## src/rtl/gated_counter_pkg.sv

```systemverilog
// rtl/gated_counter_pkg.sv - shared state encoding and default constants for the gated event counter
package gated_counter_pkg;

    // FSM state encoding shared by the counter and anything that observes it.
    typedef enum logic [1:0] {
        IDLE  = 2'd0,
        COUNT = 2'd1,
        LATCH = 2'd2
    } state_t;

    // Default parameter values: 7-bit result feeding a two-digit display,
    // 1000-cycle gate window, saturate at 99.
    localparam int DEF_WIDTH       = 7;
    localparam int DEF_GATE_CYCLES = 1000;
    localparam int DEF_MAX_COUNT   = 99;

endpackage

```

## src/rtl/sync_edge_detect.sv

```systemverilog
// rtl/sync_edge_detect.sv - two-flop synchronizer with rising-edge detect
//
// Purpose: bring an asynchronous pulse into the clk domain and flag each
//          rising edge for exactly one cycle.
// Ports:
//   clk       - sampling clock
//   rstN      - asynchronous active-low reset, clears all flops
//   asyncIn   - asynchronous input
//   risePulse - high for one cycle when the synchronized input goes 0->1
module sync_edge_detect (
    input  logic clk,
    input  logic rstN,
    input  logic asyncIn,
    output logic risePulse
);

    logic sync1;
    logic sync2;
    logic sync3;

    always_ff @(posedge clk or negedge rstN) begin
        if (!rstN) begin
            sync1 <= 1'b0;
            sync2 <= 1'b0;
            sync3 <= 1'b0;
        end else begin
            sync1 <= asyncIn;
            sync2 <= sync1;
            sync3 <= sync2;
        end
    end

    // Decoded from flops only, so the pulse is glitch-free inside the clk domain.
    assign risePulse = sync2 & ~sync3;

endmodule

```

## src/rtl/gated_event_counter.sv

```systemverilog
// rtl/gated_event_counter.sv - counts event pulses over fixed gate windows and latches the result
//
// Purpose: count rising edges of eventIn during back-to-back windows of
//          GATE_CYCLES clk cycles, saturating at MAX_COUNT, and present the
//          last completed window on registered outputs.
// Ports:
//   clk        - single clock
//   rstN       - asynchronous active-low reset
//   eventIn    - asynchronous event pulses
//   enable     - synchronous run control; high runs consecutive windows
//   validCount - count of the last completed window, held between latches
//   countValid - one-cycle pulse while the freshly latched count is presented
//   overflow   - last latched window saw an edge after reaching MAX_COUNT
module gated_event_counter
    import gated_counter_pkg::*;
#(
    parameter int WIDTH       = DEF_WIDTH,
    parameter int GATE_CYCLES = DEF_GATE_CYCLES,
    parameter int MAX_COUNT   = DEF_MAX_COUNT
) (
    input  logic             clk,
    input  logic             rstN,
    input  logic             eventIn,
    input  logic             enable,
    output logic [WIDTH-1:0] validCount,
    output logic             countValid,
    output logic             overflow
);

    localparam int               TW        = $clog2(GATE_CYCLES);
    localparam logic [TW-1:0]    LAST_TICK = TW'(GATE_CYCLES - 1);
    localparam logic [WIDTH-1:0] MAX_VAL   = WIDTH'(MAX_COUNT);

    state_t           state;
    logic [TW-1:0]    timer;
    logic [WIDTH-1:0] event_cnt;
    logic             ovf_seen;
    logic             rise;

    sync_edge_detect u_sync (
        .clk       (clk),
        .rstN      (rstN),
        .asyncIn   (eventIn),
        .risePulse (rise)
    );

    // Saturating next count, including an edge detected this very cycle so
    // the final COUNT cycle is not lost when latching.
    logic             at_max;
    logic [WIDTH-1:0] cnt_next;
    logic             ovf_next;

    assign at_max   = (event_cnt == MAX_VAL);
    assign cnt_next = (rise && !at_max) ? event_cnt + 1'b1 : event_cnt;
    // Overflow means an edge arrived while already saturated; it stays set
    // for the rest of the window once seen.
    assign ovf_next = ovf_seen | (rise & at_max);

    always_ff @(posedge clk or negedge rstN) begin
        if (!rstN) begin
            state      <= IDLE;
            timer      <= '0;
            event_cnt  <= '0;
            ovf_seen   <= 1'b0;
            validCount <= '0;
            countValid <= 1'b0;
            overflow   <= 1'b0;
        end else begin
            countValid <= 1'b0;
            case (state)
                IDLE: begin
                    // Edges seen here are dropped; a new window starts clean.
                    if (enable) begin
                        state     <= COUNT;
                        timer     <= '0;
                        event_cnt <= '0;
                        ovf_seen  <= 1'b0;
                    end
                end

                COUNT: begin
                    if (!enable) begin
                        // Abort: discard the partial window, keep the last result.
                        state     <= IDLE;
                        timer     <= '0;
                        event_cnt <= '0;
                        ovf_seen  <= 1'b0;
                    end else if (timer == LAST_TICK) begin
                        state      <= LATCH;
                        timer      <= '0;
                        validCount <= cnt_next;
                        overflow   <= ovf_next;
                        countValid <= 1'b1;
                    end else begin
                        timer     <= timer + 1'b1;
                        event_cnt <= cnt_next;
                        ovf_seen  <= ovf_next;
                    end
                end

                LATCH: begin
                    // An edge landing in this cycle opens the next window's count.
                    event_cnt <= rise ? WIDTH'(1) : '0;
                    ovf_seen  <= 1'b0;
                    timer     <= '0;
                    state     <= enable ? COUNT : IDLE;
                end

                default: begin
                    state     <= IDLE;
                    timer     <= '0;
                    event_cnt <= '0;
                    ovf_seen  <= 1'b0;
                end
            endcase
        end
    end

endmodule
```

## config.mk

```make
export PLATFORM = asap7
export DESIGN_NAME = gated_event_counter
export DESIGN_NICKNAME = d
export VERILOG_FILES = /design/src/rtl/gated_counter_pkg.sv /design/src/rtl/sync_edge_detect.sv /design/src/rtl/gated_event_counter.sv
export SDC_FILE = /design/constraint.sdc
export NUM_CORES = 1
export LEC_CHECK = 0
export BUFFER_PORTS_ARGS = -buffer_cell BUFx2_ASAP7_75t_R
export CAP_MARGIN = 40
export CORE_MARGIN = 2
export CORE_UTILIZATION = 54
export CORNER = TC
export DETAILED_ROUTE_END_ITERATION = 16
export HOLD_SLACK_MARGIN = 8.0
export PLACE_DENSITY = 0.77
export SLEW_MARGIN = 40
export SYNTH_ARGS = -nofsm -noshare
export SYNTH_HDL_FRONTEND = slang
export SYNTH_HIERARCHICAL = 1
export SYNTH_MINIMUM_KEEP_SIZE = 0
export SYNTH_SLANG_ARGS = --single-unit
```

## constraint.sdc

```tcl
# times in ps, capacitances in fF
create_clock -name clk -period 250 [get_ports clk]
set_input_delay 50 -clock clk [delete_from_list [all_inputs] [get_ports clk]]
set_output_delay 50 -clock clk [all_outputs]
set_load 1 [all_outputs]
```

* Yosys cells after proc, flatten, opt, wreduce, memory -nomap -nowiden *
Index checks and enable logic that the tools add are counted.

cells by class
  multiply operators = 0
  reductions and logical operators = 6
  equal/unequal tests = 7
  mux-type cells = 22
  add/subtract/negate cells = 2
  div/mod/pow operators = 0
  bitwise logic cells = 4
  shift operators = 0
  order comparisons = 0

operator list
  kind                                            count
  two-way mux 10 bit                              3
  two-way mux 7 bit                               4
  case mux 7 bit (3 select lines)                 1
  case mux 10 bit (2 select lines)                1
  adder 10 x 1 -> 10 bit (second input constant)  1
  == test 10 bit (second input constant)          1
  two-way mux 1 bit                               8
  adder 7 x 1 -> 7 bit (second input constant)    1
  == test 7 bit (second input constant)           1
  two-way mux 2 bit                               3
  inequality test 3 bit (second input constant)   2
  case mux 2 bit (3 select lines)                 1
  AND reduction 2 bit                             2
  AND reduction 3 bit                             1
  AND 1 bit                                       2
  == test 2 x 1 -> 1 bit (second input constant)  1
  == test 2 bit (second input constant)           1
  logical NOT 2 bit                               1
  inequality test 2 bit (second input constant)   1
  case mux 1 bit (2 select lines)                 1
  logical AND 1 bit                               1
  logical NOT 1 bit                               1
  inverter 1 bit                                  1
  bitwise OR 1 bit                                1

word-level totals
  memory bits (writable) = 0
  memory bits (read-only) = 0
  register bits after elaboration = 32
  output and inout bits = 9
  memories = 0
  latch bits = 0

* Longest topological paths before layout *
Gate-level depths: netlist of run 1.

  depth in word-level cells = 7
  mapped depth = 8

* Modules after synthesis *
Netlist of run 1, hierarchy kept.

modules (own cells, without submodules)
  module               area an instance (µm²)  sequential area each (µm²)  cells an instance  times used
  gated_event_counter  25.850                  10.993                      170                1
  sync_edge_detect     1.458                   1.137                       7                  1

* Worst setup path before layout of run 1 *
No wires, ideal clock.

  path type = register -> register
  from = reg timer[0]
  to = reg ovf_seen
  path slack = -28.7 ps
  data arrival time = 255.6 ps
  clock period less this slack = 278.7 ps
  required time = 226.8 ps
  stages on the path, launching flop included = 6
  buffers on the path = 1
  setup time = 23.2 ps
  path through = DFFASRHQNx1 -> OR3x1 -> OR4x1 -> BUFx3 -> OAI21x1 -> AO32x1

on the way
  longest elaborated chain between the ends = 3

ends and longest elaborated chain
  element                                 line                       RTL
  start: declaration                      gated_event_counter.sv:35  logic [TW-1:0] timer;
  start signal: assignment                gated_event_counter.sv:95  timer <= timer + 1'b1;
  == test 10 bit                          gated_event_counter.sv:88  end else if (timer == LAST_TICK) begin
  inequality test 3 bit (no source line)  n/a
  AND reduction 2 bit (no source line)    n/a
  end signal: assignment                  gated_event_counter.sv:97  ovf_seen <= ovf_next;
  end: declaration                        gated_event_counter.sv:37  logic ovf_seen;

Every way passes these cells.
A chain may end at the register's enable or synchronous reset.

* Worst setup path in the final report of run 1 *
  from = reg timer[8]
  to = reg event_cnt[4]

on the way
  longest elaborated chain between the ends = 3

ends and longest elaborated chain
  element                                 line                        RTL
  == test 10 bit                          gated_event_counter.sv:88
  inequality test 3 bit (no source line)  n/a
  AND reduction 2 bit (no source line)    n/a
  end signal: assignment                  gated_event_counter.sv:96   event_cnt <= cnt_next;
  end signal: assignment                  gated_event_counter.sv:103  event_cnt <= rise ? WIDTH'(1) : '0;
  end: declaration                        gated_event_counter.sv:36   logic [WIDTH-1:0] event_cnt;

Every way passes these cells.

==> results of run 1 <==
==> cells in the mapped netlist (all sizes together) (5+ instances only) <==
cell type	n
DFFASRHQN	32
OR4	7
OR3	6
OAI21	17
XNOR2	5
OR2	5
AND3	8
AND4	5
OA21	9
OA211	11
INV	26
BUF	12
==> metal layers <==
| layer | GRT usage [%] | wire (µm) | vias up |
|---|---|---|---|
| M1 | - | - | 723 |
| M7 | 0 | 0 | - |
| M5 | 1.14 | 7 | 0 |
| M4 | 2.02 | 46 | 14 |
| M6 | 0 | 0 | 0 |
| M2 | 10.5 | 171 | 1058 |
| M3 | 10.8 | 271 | 96 |
==> layout make-up <==
cell class                      instances  area [µm²]
Clock buffer                            8       0.948
Fill cell                             229        13.4
Inverter                               26        1.22
Multi-Input combinational cell        105        13.0
Sequential cell                        32        12.1
Tap cell                               50        1.46
Tie cell                               32        1.40
Timing Repair Buffer                   42        3.76
==> registers in the layout, summed over array words and instances, names as in the netlist <==
register	flops
countValid	1
event_cnt	7
overflow	1
ovf_seen	1
state	2
timer	10
u_sync/sync1	1
u_sync/sync2	1
u_sync/sync3	1
validCount	7
==> critical path: stages (launching register included) <==
cell	delay (ps)
DFFASRHQNx1	65
OR4x1	49
OR4x1	57
BUFx6f	31
OA211x2	38
OA31x2	24
==> power breakdown <==
group | internal [mW] | switching, mW | total [mW]
clock | 0.0669 | 0.0508 | 0.118
combinational | 0.0226 | 0.0284 | 0.0509
sequential | 0.104 | 0.00498 | 0.109
==> kinds of logic after synthesis <==
kind of cell | count (synthesis)
AOI/OAI and AO/OA | 58
xor gates and xnor gates | 6
buffers and inverters | 38
DFF | 32
other | 2
and+or+nand+nor | 41
==> metrics by stage <==
step / hold slack (ps) / utilization (%) / power [mW] / setup TNS (ps) / std cells
floorplan: 28.8 / - / 0.145 / -356 / 207
global placement: 48.5 / 67.8 / 0.160 / -54.7 / 278
detailed placement: 48.1 / 67.8 / 0.161 / -94.1 / 278
CTS: 12.3 / 70.5 / 0.277 / -125 / 290
global route: 9.87 / 71.7 / 0.287 / -283 / 295
finish: 13.8 / 71.7 / 0.278 / -205 / 295
==> final timing paths <==
| check | start | endpoint | slack, ps |
|---|---|---|---|
| worst max-delay path | timer[8] | event_cnt[4] | -19 |
| worst min-delay path | eventIn | u_sync/sync1 | 14 |
| worst max register to register | timer[8] | event_cnt[4] | -19 |
| worst min register to register | u_sync/sync1 | u_sync/sync2 | 47 |
| max in group asynchronous | rstN | timer[4] | 200 |
| min in group asynchronous | rstN | overflow | 15 |
==> what timing repair did <==
action	4_1_cts	5_1_grt
setup endpoints to repair	16	24
setup buffers	2	5
gates cloned	1	0
gates resized for setup	0	2
hold buffers	1	0
hold endpoints to repair	1	0
pin swaps	4	2
==> flow_metrics.env, run 1 <==
export IMPL_status="finished with violations"
export IMPL_failed_checks="setup timing"
export IMPL_syn_to_final_growth_pct=24.4
export IMPL_grt_start_max_net_pins=33
export IMPL_final_cell_mix="DFFASRHQNx1, TIEHIx1, INVx1, BUFx3, BUFx2"
export IMPL_min_period_ps=269
export IMPL_synth_comb_area_leader="compound AO/OA/AOI/OAI gates"
export IMPL_cts_max_path_buffers=2
export IMPL_critPathArrivalTime_ps=316
export IMPL_final_nets=248
export IMPL_initial_core_util_pct=57.6
export IMPL_synth_compound_area_share_pct=29.3
export IMPL_htreeDepth=2
export IMPL_dpl_worst_slack_ps=-18.4
export IMPL_worstMarginPinSlew_ps=138
export IMPL_diodes=0
export IMPL_core_um2=47.4
export IMPL_p_per_area_mw_per_mm2=8170
export IMPL_async_flop_share_pct=100
export IMPL_wl_per_cell_um=1.69
export IMPL_synth_top_cell_area_share_pct=44.4
export IMPL_cts_num_sinks=32
export IMPL_synth_xor_area_share_pct=3.52
export IMPL_vdd_drop_max_v=0.00227
export IMPL_hp_class="input port to register"
export IMPL_synth_warning_count=33
export IMPL_max_cap_viol_count=0
export IMPL_fmax_ghz=3.71
export IMPL_grt_overflow_total=0
export IMPL_grt_pass1_vias=1825
export IMPL_crit_type="register to register"
export IMPL_drive_above_1_share_pct=41.2
export IMPL_slew_headroom_pct=56.9
export IMPL_dieArea_um2=123
export IMPL_routabilityCongestion=0.550
export IMPL_setup_viol=18
export IMPL_root_buffer="BUFx2"
export IMPL_critPathCaptureType="register"
export IMPL_ys_seq_area_share_pct=44.4
export IMPL_fin_crit_sh_pct=108
export IMPL_synth_seq_cells=32
export IMPL_hold_depth=2
export IMPL_yosysUniqueCellTypes=34
export IMPL_vias_per_cell=6.41
export IMPL_synth_simple_area_share_pct=14.6
export IMPL_hold_viol=0
export IMPL_first_iter_violations=111
export IMPL_wirelength_um=498
export IMPL_setup_ws_ps=-19.5
export IMPL_grt_first_pass_wirelength_um=833
export IMPL_r2r_cells=5
export IMPL_postPlaceCellArea_um2=32.1
export IMPL_synth_fa_ha_area_share_pct=0
export IMPL_synthTopCellsByArea="DFFASRHQNx1, OAI21x1, OA211x2"
export IMPL_fin_area_um2=34.0
export IMPL_final_max_slew_viol_count=0
export IMPL_syn_cell_area_um2=27.3
export IMPL_track_usage_pct=5.08
export IMPL_worstSkewPairLatency_ps=52
export IMPL_drtAntennaViolNets=0
export IMPL_finalClockSkew_ps=5.11
export IMPL_ys_dominant_reg_cell="DFFASRHQNx1"
export IMPL_synth_top_area_cell="DFFASRHQNx1"
export IMPL_num_vias=1891
export IMPL_avgSynthCellArea_um2=0.154
export IMPL_critPathMaxFanout=8
export IMPL_io_buffers=12
export IMPL_leakagePower_nw=27.1
export IMPL_num_rows=25
export IMPL_start_kind="register"
export IMPL_cts_tree="built"
export IMPL_rsz0062_at_grt="true"
export IMPL_die_w_um=11.1
export IMPL_synthCells=177
export IMPL_required_ps=297
export IMPL_cts_made_buffers=5
export IMPL_dp_hpwl_um=369
export IMPL_path_clk_slew_ps=29
export IMPL_drtPass1Iterations=3
export IMPL_fp_dieH_um=11.1
export IMPL_drc=0
export IMPL_io_pins=13
No activity file was read; power rests on OpenSTA's default activity.
==> run 2: changes to the inputs <==
==> constraint.sdc (replaced) <==
# times in ps, capacitances in fF
create_clock -name clk -period 240 [get_ports clk]
set_input_delay 48 -clock clk [delete_from_list [all_inputs] [get_ports clk]]
set_output_delay 48 -clock clk [all_outputs]
set_load 1 [all_outputs]
==> run 2 against run 1 <==
Against the previous run:
- the run still ends with setup timing unresolved
- register-to-register slack got worse by 4 ps
- via count rose by 1.2%
- critical endpoint is now event_cnt[2]
- sequential power rose by 4%
- total power rose by 4.5%
- critical path depth did not move
- highest routed layer unchanged
- first-iteration DRC count is 58% lower
- cell count rose by 1.7%
- combinational power up 8.1%
- global-route usage down 0.062 points
==> flow_metrics.env, run 2 (synthesized netlist as in run 1, its figures left out) <==
export IMPL_cts_num_sinks=32
export IMPL_max_stage_delay_ps=65
export IMPL_grt_start_max_net_pins=33
export IMPL_dpl_worst_slack_ps=-28.1
export IMPL_wirelength_um=490
export IMPL_slowest_stage="DFFASRHQNx1"
export IMPL_wl_m2_um=180
export IMPL_critical_path_cell_chain="OR4x1 -> OR4x2 -> BUFx6f -> OA211x2 -> OA31x2"
export IMPL_fmax_ghz=3.79
export IMPL_critPathCaptureType="register"
export IMPL_worstMarginPinSlew_ps=134
export IMPL_crit_family="simple AND/OR/NAND/NOR gates"
export IMPL_drtPass1Iterations=4
export IMPL_cts_max_path_buffers=2
export IMPL_cts_made_buffers=5
export IMPL_syn_to_final_growth_pct=26.3
export IMPL_dp_hpwl_um=367
export IMPL_multi_input_area_um2=13.2
export IMPL_wl_per_cell_um=1.63
export IMPL_routabilityCongestion=0.573
export IMPL_dieArea_um2=123
export IMPL_setup_ws_ps=-23.9
export IMPL_top_register="timer"
export IMPL_diodes=0
export IMPL_grt_first_pass_wirelength_um=809
export IMPL_start_kind="register"
export IMPL_status="finished with violations"
export IMPL_grt_use_m2_pct=10.6
export IMPL_fin_crit_sh_pct=110
export IMPL_core_um2=47.4
export IMPL_cts_tree="built"
export IMPL_setup_viol=23
export IMPL_critical_path_buf_inv_count=1
export IMPL_seqCellArea_um2=12.1
export IMPL_fill_cells=228
export IMPL_leakagePower_nw=27.9
export IMPL_min_period_ps=264
export IMPL_grt_util_m4_pct=1.96
export IMPL_wl_m4_um=43
export IMPL_p_total_uw=290
export IMPL_rsz0062_at_grt="true"
export IMPL_root_buffer="BUFx2"
export IMPL_final_cell_mix="DFFASRHQNx1, TIEHIx1, BUFx3"
export IMPL_vdd_drop_max_v=0.00214
export IMPL_hp_class="input port to async pin"
export IMPL_num_vias=1913
export IMPL_first_iter_violations=47
export IMPL_final_max_slew_viol_count=0
export IMPL_fp_dieH_um=11.1
export IMPL_worstSkewPairLatency_ps=51
export IMPL_gr_max_usage_layer="M2"
export IMPL_finalNonFillerCells=300
export IMPL_max_cap_viol_count=0
export IMPL_m3_wirelength_um=260
export IMPL_io_pins=13
export IMPL_whs_ps=14.3
export IMPL_critPathMaxFanout=8
export IMPL_slew_headroom_pct=58.2
export IMPL_crit_type="register to register"
export IMPL_finalClockSkew_ps=4.59
export IMPL_grt_overflow_total=0
export IMPL_drive_above_1_share_pct=42.8
export IMPL_critPathArrivalTime_ps=311
export IMPL_finish_utilization_pct=72.8
export IMPL_failed_checks="setup timing"
export IMPL_placed_cells=283
export IMPL_num_rows=25
export IMPL_initial_core_util_pct=57.6
export IMPL_drc=0
export IMPL_grt_util_m3_pct=10.4
export IMPL_reg_largest_list="timer: 10 flops, event_cnt: 7 flops, validCount: 7 flops"
export IMPL_drtAntennaViolNets=0
export IMPL_htreeDepth=2
export IMPL_hold_viol=0
export IMPL_required_ps=287
export IMPL_p_per_area_mw_per_mm2=8410
export IMPL_grt_pass1_vias=1743
export IMPL_final_nets=253
export IMPL_path_clk_slew_ps=30
export IMPL_largest_register_ffs=10
export IMPL_die_w_um=11.1
export IMPL_vias_per_cell=6.38
export IMPL_io_buffers=12
export IMPL_track_usage_pct=5.02
## run 2: changes by cell type in the layout (fill, tap and decap cells not counted), sizes merged
| cell | delta |
|---|---|
| BUF | +4 |
| AO21 | +1 |
## run 2: power breakdown
part / leakage, nW / switching [mW] / internal, mW / total, mW
Clock: 1.19 / 0.0521 / 0.0697 / 0.122
Combinational: 21.7 / 0.0303 / 0.0247 / 0.0550
Sequential: 5.03 / 0.00497 / 0.108 / 0.113
Total: 27.9 / 0.0874 / 0.203 / 0.290
## run 2: layout make-up
cell class                      instances  share of cell area, %
Tap cell                               50                   4.23
Sequential cell                        32                   35.2
Inverter                               26                   3.55
Multi-Input combinational cell        106                   38.4
Tie cell                               32                   4.06
Clock buffer                            8                   2.75
Timing Repair Buffer                   46                   11.9
## run 2: per-stage QoR
step	cell area [µm²]	setup TNS, ps
after floorplan	28.7	-615
after global placement	32.6	-216
after detailed placement	32.6	-290
after CTS	34.4	-261
after global routing	34.5	-412
final	34.5	-287
## run 2: routing by layer
| metal | part of all wire, % | vias up |
|---|---|---|
| M7 | 0 | - |
| M6 | 0 | 0 |
| M5 | 1.4 | 0 |
| M4 | 8.8 | 11 |
| M3 | 53 | 98 |
| M2 | 37 | 1069 |
| M1 | - | 735 |
## run 2: path summary, 6_finish.rpt
| check | cells past startpoint | from | end | slack (ps) |
|---|---|---|---|---|
| min reg2reg | 1 | u_sync/sync1 | u_sync/sync2 | 43 |
| max | 5 | timer[5] | event_cnt[2] | -24 |
| min | 1 | rstN | ovf_seen | 14 |
| max reg2reg | 5 | timer[5] | event_cnt[2] | -24 |
| max in group asynchronous | 1 | rstN | timer[4] | 194 |
| min in group clk | 2 | enable | state[0] | 21 |
## run 2: timing repair
item / 4_1_cts / 5_1_grt
gates resized for setup: 3 / 1
setup buffers: 5 / 0
endpoints found under the setup margin: 24 / 25
cloned: 2 / 0
endpoints found under the hold margin: 1 / 1
pin swaps: 6 / 3
hold buffers: 1 / 1
==> run 3: changes to the inputs <==
--- a/config.mk
+++ b/config.mk
@@ -5,14 +5,16 @@
 export SDC_FILE = /design/constraint.sdc
 export NUM_CORES = 1
 export LEC_CHECK = 0
+export ABC_AREA = 1
 export BUFFER_PORTS_ARGS = -buffer_cell BUFx2_ASAP7_75t_R
-export CAP_MARGIN = 40
+export CAP_MARGIN = 20
 export CORE_MARGIN = 2
-export CORE_UTILIZATION = 54
+export CORE_UTILIZATION = 55
 export CORNER = TC
 export DETAILED_ROUTE_END_ITERATION = 16
+export GPL_TIMING_DRIVEN = 0
 export HOLD_SLACK_MARGIN = 8.0
-export PLACE_DENSITY = 0.77
+export PLACE_DENSITY = 0.78
 export SLEW_MARGIN = 40
 export SYNTH_ARGS = -nofsm -noshare
 export SYNTH_HDL_FRONTEND = slang
==> run 3 against run 2 <==
Against the previous run:
- the run still ends with setup timing unresolved
- first-iteration DRC count is 13% lower
- setup slack improved by 23 ps
- core utilization up 1.6 points
- synthesized area up 6.2%
- clock-buffer cell count shrank 3
- clock power shrank 25%
- routed wire length is 5.5% higher
- die area up 2.8%
- sequential share of layout area is 2.8 points lower
- critical path depth is 2 higher
- total power is 0.29% lower
- critical path type unchanged
- largest power group is now sequential cells
==> flow_metrics.env, run 3 <==
export IMPL_io_buffers=12
export IMPL_dpl_worst_slack_ps=-19.7
export IMPL_syn_to_final_growth_pct=29.1
export IMPL_fp_dieH_um=11.3
export IMPL_largest_register_ffs=10
export IMPL_worstMarginPinSlew_ps=138
export IMPL_r2r_start="state[0]"
export IMPL_top_register="timer"
export IMPL_required_ps=276
export IMPL_p_per_area_mw_per_mm2=7720
export IMPL_leakagePower_nw=30.8
export IMPL_crit_type="register to register"
export IMPL_diodes=0
export IMPL_dieArea_um2=127
export IMPL_yosysMostFrequentCell="INVx1"
export IMPL_cts_tree="built"
export IMPL_fin_area_um2=37.5
export IMPL_drive_above_1_share_pct=32.8
export IMPL_min_period_ps=241
export IMPL_ys_dominant_reg_cell="DFFASRHQNx1"
export IMPL_num_vias=1986
export IMPL_critPathMaxFanout=5
export IMPL_fin_crit_sh_pct=100
export IMPL_r2r_cells=7
export IMPL_hp_class="input port to async pin"
export IMPL_grt_overflow_total=0
export IMPL_drtAntennaViolNets=0
export IMPL_r2r_slack_ps=-0.9
export IMPL_hold_viol=0
export IMPL_num_rows=26
export IMPL_wl_m2_um=190
export IMPL_whs_ps=10.5
export IMPL_synth_top_cell_area_share_pct=41.8
export IMPL_wl_m4_um=53
export IMPL_synth_warning_count=33
export IMPL_syn_cell_area_um2=29.0
export IMPL_synth_top_area_cell="DFFASRHQNx1"
export IMPL_first_iter_violations=41
export IMPL_cts_made_buffers=5
export IMPL_ys_seq_area_share_pct=41.8
export IMPL_vias_per_cell=5.61
export IMPL_m3_wirelength_um=264
export IMPL_synth_seq_cells=32
export IMPL_root_buffer="BUFx2"
export IMPL_start_kind="register"
export IMPL_setup_ws_ps=-0.901
export IMPL_cts_num_sinks=32
export IMPL_grt_start_max_net_pins=33
export IMPL_postPlaceCellArea_um2=32.7
export IMPL_fmax_ghz=4.15
export IMPL_htreeDepth=2
export IMPL_track_usage_pct=5.06
export IMPL_synthTopCellsByCount="INVx1, DFFASRHQNx1, NAND2x1, OAI21x1, NOR2x1"
export IMPL_final_cell_mix="INVx1, BUFx3, DFFASRHQNx1, TIEHIx1, NAND2x1"
export IMPL_synthTopCellsByArea="DFFASRHQNx1, NAND2x1, OAI21x1"
export IMPL_drc=0
export IMPL_yosysUniqueCellTypes=27
export IMPL_critPathArrivalTime_ps=276
export IMPL_worstSkewPairLatency_ps=54
export IMPL_io_pins=13
export IMPL_die_w_um=11.3
export IMPL_core_um2=50.4
export IMPL_final_max_slew_viol_count=0
export IMPL_grt_pass1_vias=1855
export IMPL_rsz0062_at_grt="true"
export IMPL_avgSynthCellArea_um2=0.137
export IMPL_reg2reg_to="event_cnt[1]"
export IMPL_path_clk_slew_ps=37
export IMPL_wirelength_um=517
export IMPL_grt_first_pass_wirelength_um=831
export IMPL_finalClockSkew_ps=5.42
export IMPL_routabilityCongestion=0.547
export IMPL_wl_per_cell_um=1.46
export IMPL_synthCells=212
export IMPL_drtPass1Iterations=3
export IMPL_reg_largest_list="timer: 10 flops, event_cnt: 7 flops, validCount: 7 flops"
export IMPL_dp_hpwl_um=325
export IMPL_vdd_drop_max_v=0.00278
export IMPL_critPathCaptureType="register"
export IMPL_slew_headroom_pct=56.9
export IMPL_final_nets=305
export IMPL_status="finished with violations"
export IMPL_cts_max_path_buffers=2
export IMPL_failed_checks="setup timing"
export IMPL_async_flop_share_pct=100
export IMPL_max_cap_viol_count=0
export IMPL_initial_core_util_pct=57.5
export IMPL_setup_viol=2
[run 3: layout make-up]
class,count,area [µm²]
Buffer,5,0.671
Fill cell,239,12.9
Timing Repair Buffer,52,4.52
Sequential cell,32,12.1
Multi-Input combinational cell,131,14.6
Tie cell,32,1.40
Inverter,42,2.04
Tap cell,52,1.52
Clock inverter,3,0.277
Clock buffer,5,0.365
[run 3: how the worst max path moves through the flow]
stage          cells after the start  startpoint            end  slack [ps]
2_1_floorplan                      7    timer[0]       timer[9]          -2
3_3_place_gp                       6    timer[4]       timer[9]         -18
3_5_place_dp                       8    timer[0]       timer[6]         -20
4_1_cts                            6    state[0]  validCount[4]         0.4
5_1_grt                            8    timer[1]   event_cnt[1]         -10
6_report                           7    state[0]   event_cnt[1]        -0.9
[run 3: cells by family after synthesis]
kind of cell | after synthesis | synth area share, %
other cells | 2 | 0.302
compound gates | 44 | 17.5
buf+inv | 47 | 8.54
simple gates | 83 | 29.6
flops | 32 | 41.8
xor+xnor | 4 | 2.21
[run 3: through the flow]
stage          power [mW]  instances  setup TNS [ps]  util (%)
2_1_floorplan       0.166        242           -2.18         -
3_3_place_gp        0.174        306            -259      64.9
3_5_place_dp        0.175        306            -316      64.9
4_1_cts             0.278        339               0      71.4
5_1_grt             0.299        354            -123      74.3
6_report            0.289        354           -1.65      74.3
[run 3: critical path: stages (launching register included)]
cell,delay (ps)
DFFASRHQNx1,70
INVx1,18
OR3x2,47
BUFx6f,25
OAI21x1,13
BUFx3,28
NAND2x1,12
OAI21x1,8
[run 3: what timing repair did]
| action | 4_1_cts | 5_1_grt |
|---|---|---|
| pin swaps | 11 | 12 |
| cloned | 0 | 1 |
| setup endpoints to repair | 26 | 24 |
| setup buffers | 23 | 13 |
| hold buffers | 2 | 1 |
| endpoints found under the hold margin | 1 | 1 |
| resized for setup | 7 | 5 |
[run 3: layer usage]
layer | track usage, % | vias to the layer above | part of all wire [%]
M1 | - | 797 | -
M2 | 11.0 | 1093 | 37
M3 | 10.2 | 86 | 51
M4 | 2.31 | 10 | 10
M5 | 1.06 | 0 | 1.5
M6 | 0 | 0 | 0
M7 | 0 | - | 0
[run 3: where the power goes]
group | total [mW] | internal, mW | switching (mW) | leakage, nW
logic | 0.0857 | 0.0370 | 0.0487 | 25.4
clock network | 0.0913 | 0.0280 | 0.0633 | 0.674
registers | 0.112 | 0.105 | 0.00717 | 4.77
